==> src/rtl/countdown_timer_core.sv <==
// BCD countdown engine: minutes setting, run/pause, second prescaler and an alarm
// that can silence itself after ALARM_SECS seconds.
module countdown_timer_core #(
    parameter int unsigned TICK_DIV     = 50000000,
    parameter int unsigned MAX_MINS     = 99,
    parameter int unsigned DEFAULT_MINS = 1,
    parameter int unsigned ALARM_SECS   = 30
) (
    input  logic       CLK,
    input  logic       RST,
    input  logic       up,
    input  logic       dn,
    input  logic       cancel,
    input  logic       start_stop,
    output logic [3:0] secs,
    output logic [3:0] ten_secs,
    output logic [3:0] mins,
    output logic [3:0] ten_mins,
    output logic       alarm_on,
    output logic [1:0] state,
    output logic       tick
);

    localparam int unsigned PW = $clog2(TICK_DIV);
    localparam int unsigned AW = (ALARM_SECS > 1) ? $clog2(ALARM_SECS + 1) : 1;
    localparam logic [PW-1:0] PRESC_TOP = PW'(TICK_DIV - 1);
    localparam logic [3:0] MAX_T = 4'(MAX_MINS / 10);
    localparam logic [3:0] MAX_U = 4'(MAX_MINS % 10);
    localparam logic [3:0] DEF_T = 4'(DEFAULT_MINS / 10);
    localparam logic [3:0] DEF_U = 4'(DEFAULT_MINS % 10);
    localparam logic [3:0] BLANK = 4'd10;

    typedef enum logic [1:0] {
        S_SETTING = 2'd0,
        S_RUNNING = 2'd1,
        S_PAUSED  = 2'd2,
        S_BEEPING = 2'd3
    } state_t;

    state_t        state_q, state_d;
    logic [3:0]    secs_q, secs_d, tsecs_q, tsecs_d, mins_q, mins_d, tmins_q, tmins_d;
    logic [3:0]    tmdisp_q, tmdisp_d;
    logic [7:0]    stored_q, stored_d;
    logic [PW-1:0] presc_q, presc_d;
    logic [AW-1:0] acnt_q, acnt_d;
    logic          alarm_q, alarm_d, tick_q, tick_d;

    logic presc_top, at_max, at_one, time_one, alarm_done, restore;

    assign presc_top  = (presc_q == PRESC_TOP);
    assign at_max     = ({tmins_q, mins_q} == {MAX_T, MAX_U});
    assign at_one     = ({tmins_q, mins_q} == 8'h01);
    assign time_one   = ({tmins_q, mins_q, tsecs_q, secs_q} == 16'h0001);
    assign alarm_done = (ALARM_SECS != 0) && presc_top && ((32'(acnt_q) + 32'd1) == ALARM_SECS);
    // Any transition back into SETTING is a restore; SETTING never restores itself.
    assign restore    = (state_d == S_SETTING) && (state_q != S_SETTING);

    always_ff @(posedge CLK or posedge RST) begin
        if (RST) begin
            state_q  <= S_SETTING;
            secs_q   <= '0;
            tsecs_q  <= '0;
            mins_q   <= DEF_U;
            tmins_q  <= DEF_T;
            tmdisp_q <= (DEF_T == 4'd0) ? BLANK : DEF_T;
            stored_q <= {DEF_T, DEF_U};
            presc_q  <= '0;
            acnt_q   <= '0;
            alarm_q  <= 1'b0;
            tick_q   <= 1'b0;
        end else begin
            state_q  <= state_d;
            secs_q   <= secs_d;
            tsecs_q  <= tsecs_d;
            mins_q   <= mins_d;
            tmins_q  <= tmins_d;
            tmdisp_q <= tmdisp_d;
            stored_q <= stored_d;
            presc_q  <= presc_d;
            acnt_q   <= acnt_d;
            alarm_q  <= alarm_d;
            tick_q   <= tick_d;
        end
    end

    always_comb begin
        state_d = state_q;
        case (state_q)
            S_SETTING: if (start_stop) state_d = S_RUNNING;
            S_RUNNING: begin
                if (cancel)                     state_d = S_SETTING;
                else if (start_stop)            state_d = S_PAUSED;
                else if (presc_top && time_one) state_d = S_BEEPING;
            end
            S_PAUSED: begin
                if (cancel)          state_d = S_SETTING;
                else if (start_stop) state_d = S_RUNNING;
            end
            S_BEEPING: if (cancel || start_stop || alarm_done) state_d = S_SETTING;
            default: state_d = S_SETTING;
        endcase
    end

    always_comb begin
        secs_d   = secs_q;
        tsecs_d  = tsecs_q;
        mins_d   = mins_q;
        tmins_d  = tmins_q;
        stored_d = stored_q;
        presc_d  = presc_q;
        acnt_d   = acnt_q;
        alarm_d  = alarm_q;
        tick_d   = 1'b0;
        if (restore) begin
            secs_d  = '0;
            tsecs_d = '0;
            mins_d  = stored_q[3:0];
            tmins_d = stored_q[7:4];
            presc_d = '0;
            acnt_d  = '0;
            alarm_d = 1'b0;
        end else begin
            case (state_q)
                S_SETTING: begin
                    if (start_stop) begin
                        stored_d = {tmins_q, mins_q};
                        presc_d  = '0;
                    end else if (up && !dn) begin
                        if (at_max) begin
                            tmins_d = '0;
                            mins_d  = 4'd1;
                        end else if (mins_q == 4'd9) begin
                            mins_d  = '0;
                            tmins_d = tmins_q + 4'd1;
                        end else begin
                            mins_d = mins_q + 4'd1;
                        end
                    end else if (dn && !up) begin
                        if (at_one) begin
                            tmins_d = MAX_T;
                            mins_d  = MAX_U;
                        end else if (mins_q == 4'd0) begin
                            mins_d  = 4'd9;
                            tmins_d = tmins_q - 4'd1;
                        end else begin
                            mins_d = mins_q - 4'd1;
                        end
                    end
                end
                S_RUNNING: begin
                    if (!start_stop) begin
                        presc_d = presc_top ? '0 : presc_q + PW'(1);
                        if (presc_top) begin
                            tick_d = 1'b1;
                            if (secs_q != 4'd0) begin
                                secs_d = secs_q - 4'd1;
                            end else begin
                                secs_d = 4'd9;
                                if (tsecs_q != 4'd0) begin
                                    tsecs_d = tsecs_q - 4'd1;
                                end else begin
                                    tsecs_d = 4'd5;
                                    if (mins_q != 4'd0) begin
                                        mins_d = mins_q - 4'd1;
                                    end else begin
                                        mins_d  = 4'd9;
                                        tmins_d = tmins_q - 4'd1;
                                    end
                                end
                            end
                            if (time_one) begin
                                alarm_d = 1'b1;
                                acnt_d  = '0;
                            end
                        end
                    end
                end
                S_BEEPING: begin
                    presc_d = presc_top ? '0 : presc_q + PW'(1);
                    if (presc_top && (ALARM_SECS != 0)) acnt_d = acnt_q + AW'(1);
                end
                default: ;
            endcase
        end
        tmdisp_d = (tmins_d == 4'd0) ? BLANK : tmins_d;
    end

    assign secs     = secs_q;
    assign ten_secs = tsecs_q;
    assign mins     = mins_q;
    assign ten_mins = tmdisp_q;
    assign alarm_on = alarm_q;
    assign state    = state_q;
    assign tick     = tick_q;

endmodule

==> config.mk <==
export PLATFORM = ihp-sg13g2
export DESIGN_NAME = countdown_timer_core
export DESIGN_NICKNAME = d
export VERILOG_FILES = /design/src/rtl/countdown_timer_core.sv
export SDC_FILE = /design/constraint.sdc
export NUM_CORES = 1
export LEC_CHECK = 0
export BUFFER_PORTS_ARGS = -buffer_cell sg13g2_buf_4
export CORE_ASPECT_RATIO = 0.8
export CORE_MARGIN = 35
export CORE_UTILIZATION = 55
export CTS_CLUSTER_DIAMETER = 50
export DETAILED_ROUTE_END_ITERATION = 10
export PLACE_DENSITY = 0.75
export SYNTH_ARGS = -nofsm -noshare
export SYNTH_HDL_FRONTEND = slang
export SYNTH_SLANG_ARGS = --single-unit
==> constraint.sdc <==
create_clock -name CLK -period 1.94 [get_ports CLK]
set_input_delay 0.388 -clock CLK [delete_from_list [all_inputs] [get_ports CLK]]
set_output_delay 0.388 -clock CLK [all_outputs]
set_load 0.05 [all_outputs]
==> results of run 1 <==
[layer usage]
metal   vias to the layer above  GRT usage  part of all wire
Metal5                        -          0            0.0043
Metal4                        5          0             0.032
Metal3                       79      0.101              0.51
Metal2                     1570      0.117              0.46
Metal1                     1794          -                 -
[through the flow]
step / util / instance area (um^2)
global placement: 0.620 / 7370
finish: 0.659 / 7830
floorplan: - / 6980
global route: 0.659 / 7830
detailed placement: 0.620 / 7370
CTS: 0.655 / 7780
[worst reg2reg max path: cells and delay by family (launching register included)]
family | cells | stage delay [ns]
AOI/OAI and AO/OA | 4 | 0.63
buffers and inverters | 1 | 0.13
DFF | 1 | 0.25
and+or+nand+nor | 4 | 0.68
[how the worst min path moves through the flow]
stage	startpoint	to	slack [ns]	cells after the start
CTS	cancel	state[1]	0.20	2
finish	cancel	state[1]	0.20	2
global route	cancel	state[1]	0.19	2
global placement	ten_secs[3]	ten_secs[3]	0.29	2
floorplan	stored_q[6]	tmins_q[2]	0.27	2
detailed placement	alarm_on	alarm_on	0.30	2
[power by group]
group          switching, mW  internal (mW)
clock                  0.368          0.624
sequential             0.100           1.96
combinational          0.647          0.412
total                   1.11           3.00
[registers in the layout, summed over array words and instances (netlist names)]
signal and cells:
alarm_on 1, tick 1, ten_secs 4, state 2
presc_q 26, secs 4, mins 4, ten_mins 3
acnt_q 5, tmins_q 3, stored_q 8
[cell usage after synthesis, types with 13 or more instances]
cell	n	share of area
inv_1	26	0.020
mux2_1	13	0.034
nor2_1	46	0.048
nand2b_1	14	0.018
buf_1	28	0.029
nand2_1	38	0.039
a21o_1	14	0.025
nand3_1	19	0.025
o21ai_1	35	0.045
nor3_1	27	0.035
dfrbpq_1	61	0.43
xor2_1	14	0.029
a21oi_1	30	0.039
[cells by family after synthesis]
logic type | Yosys count | share of synthesized area
muxes | 13 | 0.0338
DFF | 61 | 0.428
buffers and inverters | 65 | 0.0712
xor gates and xnor gates | 26 | 0.0540
and+or+nand+nor | 209 | 0.273
AOI/OAI and AO/OA | 95 | 0.141
[layout make-up]
class,instances,share of cell area
Multi-Input combinational cell,343,0.448
Sequential cell,61,0.382
Timing Repair Buffer,78,0.100
Clock buffer,17,0.0500
Inverter,26,0.0181
Clock inverter,3,0.00208
[timing repair]
action                                  CTS  global route
setup buffers                             0             3
resized for setup                         0             5
endpoints found under the setup margin    0            29
==> impl_metrics.json, run 1 <==
{
  "status": "finished with violations",
  "violations": "max-fanout violations",
  "layout.nets": 533,
  "antenna_found_initial": 0,
  "cts_sinks": 61,
  "drv_cap": 0,
  "timing.rr.start": "presc_q[0]",
  "path_delay_family": "simple AND/OR/NAND/NOR gates",
  "max_clock_freq_ghz": 0.552,
  "hold_viol_final": 0,
  "clockBufferDepth": 2,
  "crit_required_ns": 2.15,
  "wire_per_inst_um": 25.2,
  "final_common_cell": "dfrbpq_1",
  "grt_max_degree": 17,
  "tightest_slew_ns": 0.389,
  "clock-root-buffer": "buf_4",
  "fp-row-count": 25,
  "critPathSlowestCell": "and4_1",
  "wl_metal3_um": 6730,
  "area_growth_pct": 12.2,
  "r2r_cells": 9,
  "crit_path_end_kind": "flop",
  "crit_type": "flop to flop",
  "grt-ovfl-total": 0,
  "skew_ns": 0.00725,
  "htree_levels": 4,
  "tns_ns": 0,
  "crit_path_max_incr_delay_ns": 0.26,
  "hp-class": "primary input to flop",
  "arrival_ns": 2.02,
  "clock_latency_ns": 0.33,
  "die_y_um": 171,
  "avgSynthCellArea_um2": 14.9,
  "ant_nets": 0,
  "r2r_slack_ns": 0.13,
  "power_density_nw_per_um2": 525,
  "place.gp.congestion": 0.521,
  "wirelength_metal2_um": 6080,
  "cts.clk_slew.worst_paths_ns": 0.03,
  "final_cell_mix": "dfrbpq_1 (61), nor2_1 (46), buf_1 (46), nand2_1 (38), o21ai_1 (35)",
  "crit_top_cell": "a21o_1",
  "hold_buffers": 0,
  "io_pins": 26,
  "drt_first_pass_iters": 4,
  "period_needed_ns": 1.81,
  "path_buf_inv": 1,
  "crit_cells": 9,
  "routed_wl_um": 13300,
  "multi_input_area_um2": 3510,
  "viasPerCell": 6.53,
  "die_area_um2": 33500,
  "syn-num-nets": 475,
  "syn_inst": 469,
  "ys_seq_area_frac": 0.428,
  "total_power_mw": 4.11,
  "whs_ns": 0.205,
  "antennaDiodeCount": 0,
  "fin_ws_ns": 0.127,
  "drv_slew": 0,
  "drive_gt1_frac": 0.106,
  "setup_viol": 0,
  "drt_iter0_drc": 191,
  "coreArea_um2": 11900,
  "stdcell_count": 528,
  "grt_pass1_vias": 3467,
  "slew_headroom": 0.845,
  "portBuffers": 25,
  "finalCritPeriodShare": 0.934,
  "metal4_length_um": 428,
  "critPathLaunchType": "flop",
  "cp_max_fo": 8,
  "die_w_um": 196,
  "ys_types": 31,
  "endpoint": "ten_mins[3]",
  "crit_chain": "and4_1, nand4_1, buf_1, nor4_2, a21o_1, nand2_1, a221oi_1, a21o_1, a21oi_1",
  "peakVddDrop_mv": 11.1,
  "ys.flop_type": "dfrbpq_1",
  "well_tap_count": 0,
  "placedCellCount": 505,
  "ys_ff_latch": 61,
  "num_vias": 3448,
  "yosys_warnings": 1,
  "cts_tree": "done",
  "cts_buffers": 17,
  "dp_slack_ns": 0.0166,
  "place_hpwl_um": 10300,
  "r2r_end": "ten_mins[3]",
  "grt_pass1_wl_um": 21400,
  "ff_latch_area_um2": 2990,
  "drcViolationCount": 0,
  "track_usage": 0.0541,
  "p_leak_nw": 295,
  "fillCellCount": 610,
  "crit_path_start": "presc_q[0]",
  "start_util": 0.588,
  "syn_area_um2": 6980,
  "drv_fanout": 1
}
Note: power is estimated with default switching activity, not from simulation.
==> run 2: changes to the inputs <==
--- a/config.mk
+++ b/config.mk
@@ -7,10 +7,11 @@
 export LEC_CHECK = 0
 export BUFFER_PORTS_ARGS = -buffer_cell sg13g2_buf_4
 export CORE_ASPECT_RATIO = 0.8
-export CORE_MARGIN = 35
+export CORE_MARGIN = 22
 export CORE_UTILIZATION = 55
 export CTS_CLUSTER_DIAMETER = 50
 export DETAILED_ROUTE_END_ITERATION = 10
+export GPL_TIMING_DRIVEN = 0
 export PLACE_DENSITY = 0.75
 export SYNTH_ARGS = -nofsm -noshare
 export SYNTH_HDL_FRONTEND = slang
==> constraint.sdc (replaced) <==
create_clock -name CLK -period 1.7 [get_ports CLK]
set_input_delay 0.34 -clock CLK [delete_from_list [all_inputs] [get_ports CLK]]
set_output_delay 0.34 -clock CLK [all_outputs]
set_load 0.05 [all_outputs]
==> impl_metrics.json, run 2 (synthesis results as in run 1) <==
{
  "dp_slack_ns": -0.584,
  "drcViolationCount": 0,
  "num_vias": 3753,
  "setup_viol": 2,
  "period_needed_ns": 1.73,
  "antennaDiodeCount": 0,
  "clock_latency_ns": 0.33,
  "drv_slew": 0,
  "io_pins": 26,
  "place.gp.congestion": 0.486,
  "cp_max_fo": 4,
  "area_growth_pct": 21.9,
  "htree_levels": 4,
  "crit_required_ns": 1.90,
  "layout.nets": 581,
  "slew_headroom": 0.902,
  "crit_type": "flop to flop",
  "viasPerCell": 6.52,
  "clockBufferDepth": 2,
  "antenna_found_initial": 0,
  "coreArea_um2": 12400,
  "p_leak_nw": 295,
  "drive_gt1_frac": 0.214,
  "hold_buffers": 0,
  "rsz0062_at_grt": "yes",
  "cts_sinks": 61,
  "tightest_slew_ns": 0.245,
  "die_area_um2": 24600,
  "placedCellCount": 516,
  "die_y_um": 145,
  "final_cell_mix": "buf_1 (74), dfrbpq_1 (47), nor2_1 (45), o21ai_1 (35), nand2_1 (33)",
  "fp-row-count": 26,
  "die_w_um": 170,
  "arrival_ns": 1.93,
  "ant_nets": 0,
  "place_area_um2": 7480,
  "critPathSlowestCell": "and4_2",
  "whs_ns": 0.279,
  "fillCellCount": 587,
  "finalCritPeriodShare": 1.02,
  "final_cell_area_um2": 8510,
  "clock-root-buffer": "buf_4",
  "largestRegisters": "presc_q (26), stored_q (8), acnt_q (5)",
  "status": "finished with violations",
  "violations": "max-fanout violations, negative setup slack",
  "stdcell_count": 576,
  "drv_cap": 0,
  "power_density_nw_per_um2": 575,
  "grt_max_degree": 17,
  "well_tap_count": 0,
  "largest-register": "presc_q",
  "skew_ns": 0.00530,
  "drv_fanout": 1,
  "place_hpwl_um": 10200,
  "hold_viol_final": 0,
  "track_usage": 0.0775,
  "crit_path_max_incr_delay_ns": 0.21,
  "crit_chain": "and4_2, nand4_1, buf_2, buf_8, nor4_2, a21o_1, nand2_1, a221oi_1, buf_2, a21o_1, a21oi_2",
  "drt_iter0_drc": 275,
  "portBuffers": 21,
  "start_util": 0.565,
  "crit_path_end_kind": "flop",
  "cts_tree": "done",
  "critPathLaunchType": "flop",
  "drt_first_pass_iters": 4,
  "grt_pass1_vias": 3657,
  "routed_wl_um": 14400,
  "fin_ws_ns": -0.0292,
  "final_common_cell": "buf_1",
  "max_clock_freq_ghz": 0.578,
  "cts.clk_slew.worst_paths_ns": 0.03,
  "grt_pass1_wl_um": 22400,
  "cts_buffers": 17,
  "peakVddDrop_mv": 11.3,
  "hp-class": "primary input to flop",
  "grt-ovfl-total": 0,
  "wire_per_inst_um": 25.1,
  "largest_reg_flops": 26
}
-- run 2: cell count changes in the layout (fill, tap and decap cells not counted), moves of 4 or more --
cell	before	now
nor3_2	1	8
nor4_2	5	10
buf_2	4	17
nor4_1	11	6
nor3_1	27	20
buf_1	46	74
dfrbpq_2	0	14
dfrbpq_1	61	47
nand2_2	0	5
a21oi_2	1	5
a21oi_1	30	26
buf_8	17	24
nand2_1	38	33
-- run 2: final timing paths --
| path | start | end | slack, ns | cells past startpoint |
|---|---|---|---|---|
| worst min-delay path | start_stop | state[0] | 0.28 | 3 |
| worst max-delay path | presc_q[2] | ten_mins[1] | -0.03 | 11 |
| worst max register to register | presc_q[2] | ten_mins[1] | -0.03 | 11 |
| worst min register to register | alarm_on | alarm_on | 0.30 | 2 |
| max in group asynchronous | RST | acnt_q[2] | 0.66 | 5 |
| min in group asynchronous | RST | stored_q[7] | 0.45 | 3 |
-- run 2: power by group --
part | internal (mW) | switching [mW] | total, mW
clock | 0.713 | 0.432 | 1.14
combinational | 0.586 | 0.859 | 1.44
sequential | 2.24 | 0.0718 | 2.31
total | 3.54 | 1.36 | 4.90
-- run 2: worst max-delay path: cells and delay by family, from the launching register on --
kind / cells / cell delay [ns]
buf+inv: 3 / 0.32
simple gates: 4 / 0.55
compound gates: 4 / 0.53
flops: 1 / 0.20
-- run 2: repair_timing --
| action | in CTS | in global routing |
|---|---|---|
| endpoints found under the hold margin | 0 | 0 |
| pin swaps | 16 | 23 |
| setup endpoints to repair | 47 | 47 |
| setup buffers | 21 | 27 |
| gates resized for setup | 29 | 47 |
-- run 2: area by class of cell --
cell class	instances	area (um^2)	area share
sequential	61	3010	0.354
timing repair buffer	94	971	0.114
clock inverter	3	16.3	0.00192
inverter	26	145	0.0170
multi-input combinational	343	3680	0.432
clock buffer	17	392	0.0460
buffer	32	301	0.0354
-- run 2: metrics by stage --
step / TNS [ns] / power (mW) / utilization
2_1_floorplan: 0 / 3.23 / -
3_3_place_gp: -26.62 / 3.55 / 0.590
3_5_place_dp: -12.66 / 3.62 / 0.605
4_1_cts: -0.00686 / 4.82 / 0.661
5_1_grt: -1.50 / 5.09 / 0.689
6_report: -0.0478 / 4.90 / 0.689
-- run 2: metal layers --
metal   wire [um]  vias up  GRT usage  part of all wire
Metal1          -     1886          -                 -
Metal2       7200     1758      0.180              0.50
Metal3       6770      109      0.135              0.47
Metal4        464        0          0             0.032
Metal5          0        -          0                 0
==> run 3: changes to the inputs <==
==> constraint.sdc (replaced) <==
create_clock -name CLK -period 2.23 [get_ports CLK]
set_input_delay 0.446 -clock CLK [delete_from_list [all_inputs] [get_ports CLK]]
set_output_delay 0.446 -clock CLK [all_outputs]
set_load 0.05 [all_outputs]
==> impl_metrics.json, run 3 (synthesis results as in run 1) <==
{
  "status": "finished with violations",
  "violations": "max-fanout violations",
  "crit_path_max_incr_delay_ns": 0.22,
  "grt_max_degree": 17,
  "die_y_um": 145,
  "routed_wl_um": 13400,
  "cts.clk_slew.worst_paths_ns": 0.03,
  "hold_viol_final": 0,
  "peakVddDrop_mv": 8.77,
  "drv_cap": 0,
  "path_buf_inv": 8,
  "layout.nets": 546,
  "worstHoldEndpoint": "ten_secs[3]",
  "antenna_found_initial": 0,
  "hp-class": "flop to flop",
  "arrival_ns": 2.31,
  "fp-row-count": 26,
  "period_needed_ns": 2.11,
  "portBuffers": 21,
  "drv_slew": 0,
  "well_tap_count": 0,
  "critPathLaunchType": "flop",
  "power_density_nw_per_um2": 457,
  "r2r_end": "ten_mins[0]",
  "grt_pass1_wl_um": 21700,
  "antennaDiodeCount": 0,
  "grt-ovfl-total": 0,
  "cp_max_fo": 8,
  "grt_pass1_vias": 3575,
  "switching_power_uw": 993,
  "drive_gt1_frac": 0.105,
  "wl_metal3_um": 6580,
  "slew_headroom": 0.854,
  "finalCritPeriodShare": 0.946,
  "clockBufferDepth": 2,
  "internal_power_mw": 2.63,
  "largest-register": "presc_q",
  "die_area_um2": 24600,
  "r2r_slack_ns": 0.12,
  "p_comb_frac": 0.276,
  "num_vias": 3564,
  "cts_buffers": 17,
  "ff_latch_area_um2": 2990,
  "grtUsagemetal2": 0.172,
  "viasPerCell": 6.59,
  "timing.rr.start": "presc_q[0]",
  "critPathSlowestCell": "buf_1",
  "area_growth_pct": 13.6,
  "max_clock_freq_ghz": 0.474,
  "p_leak_nw": 321,
  "grt_busiest_layer": "Metal2",
  "io_pins": 26,
  "skew_ns": 0.00445,
  "rsz0062_at_grt": "no",
  "crit_chain": "buf_8, and4_1, buf_2, nand4_1, buf_4, nor4_2, nor2_1, o21ai_1, buf_4, buf_4, buf_1, buf_4, buf_1, a21oi_1",
  "crit_top_cell": "buf_4",
  "crit_required_ns": 2.43,
  "grt_use_metal3": 0.132,
  "final_cell_mix": "dfrbpq_1 (61), buf_1 (57), nor2_1 (46), nand2_1 (38), o21ai_1 (35)",
  "clockPowerShare": 0.240,
  "cts_tree": "done",
  "multi_input_area_um2": 3500,
  "stdcell_count": 541,
  "drt_first_pass_iters": 4,
  "metal4_length_um": 373,
  "drv_fanout": 1,
  "power.share.sequential": 0.485,
  "grt_use_metal4": 0,
  "wire_per_inst_um": 24.8,
  "place_hpwl_um": 10200,
  "place.gp.congestion": 0.486,
  "drt_iter0_drc": 220,
  "clock_latency_ns": 0.33,
  "coreArea_um2": 12400,
  "tightest_slew_ns": 0.367,
  "wirelength_metal2_um": 6430,
  "r2r_cells": 14,
  "htree_levels": 4,
  "setup_viol": 0,
  "swShare": 0.274,
  "cts_sinks": 61,
  "hp-start": "ten_secs[3]",
  "clock-root-buffer": "buf_4",
  "path_delay_family": "buffers and inverters",
  "hold_buffers": 0,
  "whs_ns": 0.294,
  "crit_type": "flop to flop",
  "ant_nets": 0,
  "holdPathStages": 2,
  "cts.repair.resized": 0,
  "crit_path_end_kind": "flop",
  "fillCellCount": 627,
  "placedCellCount": 516,
  "final_common_cell": "dfrbpq_1",
  "track_usage": 0.0752,
  "die_w_um": 170,
  "start_util": 0.565,
  "largestRegisters": "presc_q (26), stored_q (8), acnt_q (5)",
  "largest_reg_flops": 26,
  "drcViolationCount": 0
}
-- run 3: cell types whose count changed in the layout (fill, tap and decap cells not counted), moves of 7 or more --
| cell | before | now |
|---|---|---|
| nor3_1 | 20 | 27 |
| nor3_2 | 8 | 1 |
| buf_1 | 74 | 57 |
| buf_2 | 17 | 4 |
| dfrbpq_2 | 14 | 0 |
| buf_8 | 24 | 17 |
| dfrbpq_1 | 47 | 61 |
-- run 3: layout make-up --
class | count | share of cell area
repair buffers | 52 | 0.0679
clock buffers | 17 | 0.0494
multi-input cells | 343 | 0.441
inverters | 26 | 0.0178
plain buffers | 39 | 0.0448
flip-flops and latches | 61 | 0.377
clock inverters | 3 | 0.00206
-- run 3: repair_timing --
action                                  4_1_cts  5_1_grt
cloned                                        0        0
setup buffers                                 1        4
pin swaps                                     1        2
endpoints found under the setup margin        8        8
-- run 3: power groups by stage --
stage | Sequential (mW) | Combinational [mW] | Clock, mW
after global routing | 1.77 | 1.09 | 0.924
after detailed placement | 1.77 | 0.989 | 0
after floorplan | 1.81 | 0.658 | 0
after CTS | 1.76 | 0.993 | 0.879
after global placement | 1.77 | 0.935 | 0
final | 1.76 | 0.999 | 0.868
-- run 3: per-stage QoR --
stage / cell area (um^2) / setup WS [ns] / TNS [ns] / power, mW / utilization
global placement: 7290 / 0.0548 / 0 / 2.71 / 0.590
detailed placement: 7480 / -0.0539 / -0.162 / 2.76 / 0.605
CTS: 7890 / 0.0756 / 0 / 3.63 / 0.639
floorplan: 6980 / 0.506 / 0 / 2.46 / -
finish: 7930 / 0.121 / 0 / 3.62 / 0.642
global route: 7930 / 0.000724 / 0 / 3.78 / 0.642
-- run 3: worst register-to-register path: cells and delay by family (launching register included) --
family                 cells  stage delay [ns]
buffers and inverters      8             1.11
and+or+nand+nor            4             0.48
DFF                        1             0.19
AOI/OAI and AO/OA          2             0.19
-- run 3: worst max path at each step --
stage           startpoint          end  slack (ns)  cells after the start
3_5_place_dp    presc_q[0]  ten_mins[0]       -0.05                     13
4_1_cts        presc_q[15]  ten_mins[0]        0.08                     11
6_report        presc_q[0]  ten_mins[0]        0.12                     14
5_1_grt         presc_q[0]  ten_mins[0]      0.0007                     14
2_1_floorplan          RST    acnt_q[0]        0.51                      1
3_3_place_gp           RST      mins[2]        0.05                      2
-- run 3: routing by layer --
layer	up-vias	part of all wire
Metal5	-	0.0025
Metal4	3	0.028
Metal1	1823	-
Metal3	84	0.49
Metal2	1654	0.48
